## config.mk

```make
export PLATFORM = ihp-sg13g2
export DESIGN_NAME = sad_row_reduce_min
export DESIGN_NICKNAME = d
export VERILOG_FILES = /design/src/rtl/sad_row_reduce_min.sv
export SDC_FILE = /design/constraint.sdc
export NUM_CORES = 2
export LEC_CHECK = 0
export ABC_CLOCK_PERIOD_IN_PS = 9800
export BUFFER_PORTS_ARGS = -buffer_cell sg13g2_buf_2
export CAP_MARGIN = 20
export CORE_MARGIN = 20
export CORE_UTILIZATION = 65
export CTS_BUF_LIST = sg13g2_buf_16
export DETAILED_ROUTE_END_ITERATION = 7
export GPL_TIMING_DRIVEN = 0
export PLACE_DENSITY = 0.88
export REMOVE_ABC_BUFFERS = 1
export SYNTH_ARGS = -nofsm -noshare
export SYNTH_HDL_FRONTEND = slang
export SYNTH_SLANG_ARGS = --single-unit
```

## constraint.sdc

```tcl
create_clock -name Clk -period 9.8 [get_ports Clk]
set_clock_uncertainty 0.2 [all_clocks]
set_input_delay 0 -clock Clk [delete_from_list [all_inputs] [get_ports Clk]]
set_output_delay 0 -clock Clk [all_outputs]
set_load 0.02 [all_outputs]
```

## src/rtl/sad_row_reduce_min.sv

```systemverilog
// SAD row reduction for EX4: 16-lane saturating adder tree, window accumulator and frame minimum tracker.
// Optional early window abort is enabled by defining SAD_EARLY_EXIT_EN.
module sad_row_reduce_min #(
   parameter int DATA_W = 32,
   parameter int ROWS   = 4
) (
   input  logic                 Clk,
   input  logic                 Reset,
   input  logic                 start,
   input  logic                 in_valid,
   input  logic [16*DATA_W-1:0] diff_bus,
   input  logic [DATA_W-1:0]    win_x,
   input  logic [DATA_W-1:0]    win_y,
   output logic [DATA_W-1:0]    min_sad,
   output logic [DATA_W-1:0]    best_x,
   output logic [DATA_W-1:0]    best_y,
   output logic                 result_valid,
   output logic                 busy,
   output logic                 early_abort
);

   localparam int CNT_W = (ROWS > 1) ? $clog2(ROWS) : 1;
   localparam logic [DATA_W-1:0] SAT_MAX = '1;
   localparam logic [CNT_W-1:0]  LAST_ROW = CNT_W'(ROWS - 1);

   function automatic logic [DATA_W-1:0] sat_add(input logic [DATA_W-1:0] a,
                                                 input logic [DATA_W-1:0] b);
      logic [DATA_W:0] s;
      s = {1'b0, a} + {1'b0, b};
      return s[DATA_W] ? SAT_MAX : s[DATA_W-1:0];
   endfunction

   logic [DATA_W-1:0] lane [16];
   logic [DATA_W-1:0] part_c [4];
   logic [CNT_W-1:0]  row_cnt, cnt_base, cnt_next;
   logic              row_first, row_last;

   always_comb begin
      for (int k = 0; k < 16; k++) begin
         lane[k] = diff_bus[k*DATA_W +: DATA_W];
      end
      for (int j = 0; j < 4; j++) begin
         part_c[j] = sat_add(sat_add(lane[4*j], lane[4*j+1]),
                             sat_add(lane[4*j+2], lane[4*j+3]));
      end
   end

   // A row presented together with start is row 0 of the new frame.
   always_comb begin
      cnt_base  = start ? '0 : row_cnt;
      row_first = (cnt_base == '0);
      row_last  = (cnt_base == LAST_ROW);
      cnt_next  = cnt_base;
      if (in_valid) begin
         cnt_next = row_last ? '0 : cnt_base + 1'b1;
      end
   end

   // ---- Stage A: four 4-lane partial sums
   logic [DATA_W-1:0] part_p0 [4];
   logic [DATA_W-1:0] x_p0, y_p0;
   logic              vld_p0, first_p0, last_p0;

   always_ff @(posedge Clk or negedge Reset) begin
      if (!Reset) begin
         row_cnt  <= '0;
         vld_p0   <= 1'b0;
         first_p0 <= 1'b0;
         last_p0  <= 1'b0;
      end else begin
         row_cnt  <= cnt_next;
         vld_p0   <= in_valid;
         first_p0 <= row_first;
         last_p0  <= row_last;
      end
   end

   always_ff @(posedge Clk) begin
      if (in_valid) begin
         part_p0 <= part_c;
         if (row_last) begin
            x_p0 <= win_x;
            y_p0 <= win_y;
         end
      end
   end

   // ---- Stage B: row sum and window accumulation
   logic [DATA_W-1:0] row_sum, acc_sum, acc_next;
   logic [DATA_W-1:0] acc_p1, x_p1, y_p1;
   logic              vld_p1, last_p1, dead_p1, dead_next;

   always_comb begin
      row_sum = sat_add(sat_add(part_p0[0], part_p0[1]), sat_add(part_p0[2], part_p0[3]));
      acc_sum = first_p0 ? row_sum : sat_add(acc_p1, row_sum);
`ifdef SAD_EARLY_EXIT_EN
      begin
         logic dead_in;
         dead_in   = first_p0 ? 1'b0 : dead_p1;
         acc_next  = dead_in ? acc_p1 : acc_sum;
         dead_next = dead_in | (!last_p0 && (acc_sum >= min_sad));
      end
`else
      acc_next  = acc_sum;
      dead_next = 1'b0;
`endif
   end

   always_ff @(posedge Clk or negedge Reset) begin
      if (!Reset) begin
         vld_p1  <= 1'b0;
         last_p1 <= 1'b0;
         dead_p1 <= 1'b0;
         acc_p1  <= '0;
      end else if (start) begin
         vld_p1  <= 1'b0;
         last_p1 <= 1'b0;
         dead_p1 <= 1'b0;
      end else begin
         vld_p1  <= vld_p0;
         last_p1 <= last_p0;
         if (vld_p0) begin
            acc_p1  <= acc_next;
            dead_p1 <= dead_next;
         end
      end
   end

   always_ff @(posedge Clk) begin
      if (vld_p0 && last_p0) begin
         x_p1 <= x_p0;
         y_p1 <= y_p0;
      end
   end

   // ---- Stage C: compare completed window against the frame minimum
   logic win_done;
   logic ea_p2;
   assign win_done = vld_p1 & last_p1;

   always_ff @(posedge Clk or negedge Reset) begin
      if (!Reset) begin
         min_sad      <= SAT_MAX;
         best_x       <= '0;
         best_y       <= '0;
         result_valid <= 1'b0;
         ea_p2        <= 1'b0;
      end else if (start) begin
         min_sad      <= SAT_MAX;
         best_x       <= '0;
         best_y       <= '0;
         result_valid <= 1'b0;
         ea_p2        <= 1'b0;
      end else begin
         result_valid <= win_done;
         ea_p2        <= win_done & dead_p1;
         // Strict less-than: ties keep the earlier window.
         if (win_done && !dead_p1 && (acc_p1 < min_sad)) begin
            min_sad <= acc_p1;
            best_x  <= x_p1;
            best_y  <= y_p1;
         end
      end
   end

`ifdef SAD_EARLY_EXIT_EN
   assign early_abort = ea_p2;
`else
   assign early_abort = 1'b0;
`endif

   assign busy = vld_p0 | vld_p1;

endmodule
```

==> out/qor.yml <==
floorplan:
  die_x_um: 404
  rows: 95
  taps: 0
  dieArea_um2: 163000
  initial_core_util: 0.659
  io_pins: 679
  fp.coreArea_um2: 130000
  die_h_um: 404
placement:
  io_buffer_count: 677
  placed_cell_area_um2: 87800
  hpwl_um: 171000
  dp_cells: 7469
  gp_congestion: 0.596
global_route:
  grt_pass1_wl_um: 331000
  grt_max_degree: 9
  antenna_found_initial: 2
  global_route.usage.total: 0.168
  grt_pass1_vias: 47172
  grt.overflow.total: 0
setup_path:
  cp-start-kind: "flop"
  critPathMaxFanout: 8
  slowest_delay_ps: 380
  required_ps: 9740
  timing.critical_path.mode_cell: "buf_1"
  path_class: "flop to flop"
  crit_slowest_cell: "a221oi_1"
  crit_arrival_ps: 8780
  endpoint_kind: "flop"
routing:
  routedWlPerCell_um: 29.1
  drc: 0
  routed_wl_um: 222000
  via_per_inst: 6.76
  dr.pass1.iters: 5
  num_vias: 51562
  final_antenna_net_count: 0
  drt_first_iter_violations: 4402
sta:
  fanout_violations: 0
  slew_headroom: 0.766
  slew_violations: 0
  max_freq_ghz: 0.113
  fin_hold_ws_ps: 33.0
  rsz0062_at_grt: "no"
  period_needed_ps: 8840
  period_share: 0.902
  worstMarginPinSlew_ps: 586
  finalSetupViolCount: 0
  hold_viol_final: 0
synthesis:
  ys.flop_type: "dfrbpq_1"
  yosys.area.top_type_share: 0.223
  synth_area_um2: 86000
  syn_avg_cell_area_um2: 11.9
  ys_seq_area_frac: 0.223
  synthXorXnorAreaFrac: 0.146
  synth_cells: 7239
  synth_top_area_cell: "dfrbpq_1"
  synth_common_cells: "765 x nand2_1, 743 x nor2_1, 724 x buf_1, 616 x xnor2_1, 589 x o21ai_1"
  synth_compound_area_frac: 0.195
  synth_comb_area_leader: "simple AND/OR/NAND/NOR gates"
  synthTopCellsByArea: "dfrbpq_1 22%, xnor2_1 10%, nand2_1 6.5%, nor2_1 6.3%, o21ai_1 6.2%"
  yosys_warnings: 1
  ys_ff_latch: 392
  muxShareOfSynthArea: 0.0390
  synth.most_common_cell: "nand2_1"
  synth-simple-area-share: 0.277
  yosys.cell_types.count: 37
clock_network:
  htreeDepth: 3
  clk_pin_slew_ps: 30
  cts_buffers: 58
  cts_buffer_depth: 3
  insertion_delay_ps: 290
  cts_tree: "built"
  clock-root-buffer: "buf_16"
  cts_sinks: 392
  post_cts_resized: 0
layout:
  fin_nets: 8197
  final_cell_count_no_fill: 7622
  fillers: 6240
  area_delta_synth_final_pct: 7.12
  antenna_cells: 0
  drive_gt1_frac: 0.103
  stdcell_area_um2: 92100
  utilization: 0.706
pwr:
  total_power_mw: 6.07
  p_per_area_nw_per_um2: 65.9
  peakVddDrop_v: 0.00362
  p_leak_nw: 2980
worst_hold_path:
  min_path_type: "input port to flop"
run_status:
  status: "complete, no violations"
job:
  cap_violations: 0
layout by cell type, fill, tap and decap left out, types with 65 or more instances in the layout:
cell,count
nand3_1,203
nor2_1,743
buf_16,65
dfrbpq_1,392
nand2b_1,200
a221oi_1,163
a21oi_1,498
and2_1,186
o21ai_1,589
buf_2,677
xnor2_1,616
a22oi_1,175
nor3_1,194
buf_1,278
a21o_1,196
tiehi,256
mux2_1,185
dlygate4sd3_1,88
or2_1,146
nand2_1,765
xor2_1,252
inv_1,369
nand4_1,75
nor2b_1,69
metal layers:
metal | GRT usage | routed length [um]
Metal2 | 0.430 | 108000
Metal4 | 0.0374 | 29200
Metal3 | 0.229 | 84600
Metal5 | 0 | 404
metrics by stage:
step / TNS, ps / setup slack [ps]
6_report: 0 / 958
2_1_floorplan: 0 / 1440
3_3_place_gp: -200110 / -1830
4_1_cts: 0 / 1350
3_5_place_dp: 0 / 1390
5_1_grt: 0 / 424
flip-flops by register name, indices dropped and copies added, names as in the netlist, 2 cells and up:
signal   flops
acc_p1      32
best_x      32
best_y      32
min_sad     32
part_p0    128
row_cnt      2
x_p0        32
x_p1        32
y_p0        32
y_p1        32
where the power goes:
part | total, mW | internal [mW] | switching [mW]
Combinational | 1.93 | 0.799 | 1.13
Clock | 1.51 | 0.964 | 0.540
Sequential | 2.64 | 2.47 | 0.172
Total | 6.07 | 4.23 | 1.84
kinds of logic (layout without fill, tap and decap cells):
family          Yosys count  count (layout)
mux                     185             185
compound gates         1630            1630
xor+xnor                868             868
simple gates           2813            2813
other cells               2             257
buf+inv                1349            1477
flops                   392             392
worst max-delay path, delay by kind of cell, from the launching register on:
family / cells / cell delay, ps
compound gates: 17 / 3430
simple gates: 15 / 2690
buf+inv: 10 / 2130
flops: 1 / 250
final timing paths:
check                              start           to  slack (ps)  cells after the start
max                           part_p0[7]   acc_p1[30]         960                     42
min                        diff_bus[204]  part_p0[76]          30                      7
max reg2reg                   part_p0[7]   acc_p1[30]         960                     42
min reg2reg                     x_p1[21]   best_x[21]         100                      2
max in group asynchronous          Reset  min_sad[24]        8340                      6
min in group asynchronous          Reset    best_x[0]         180                      3
cell type report:
cell class | instances | area, um^2 | area share
flip-flops and latches | 392 | 19200 | 0.208
repair buffers | 1043 | 9600 | 0.104
inverters | 369 | 2010 | 0.0218
clock buffers | 65 | 2950 | 0.0320
tie cells | 257 | 1870 | 0.0202
multi-input cells | 5496 | 56500 | 0.613
repair_timing:
| action | CTS | global route |
|---|---|---|
| hold buffers | 88 | 0 |
| setup buffers | 0 | 0 |
| hold endpoints to repair | 75 | 0 |
No activity file was read; power rests on OpenSTA's default activity.
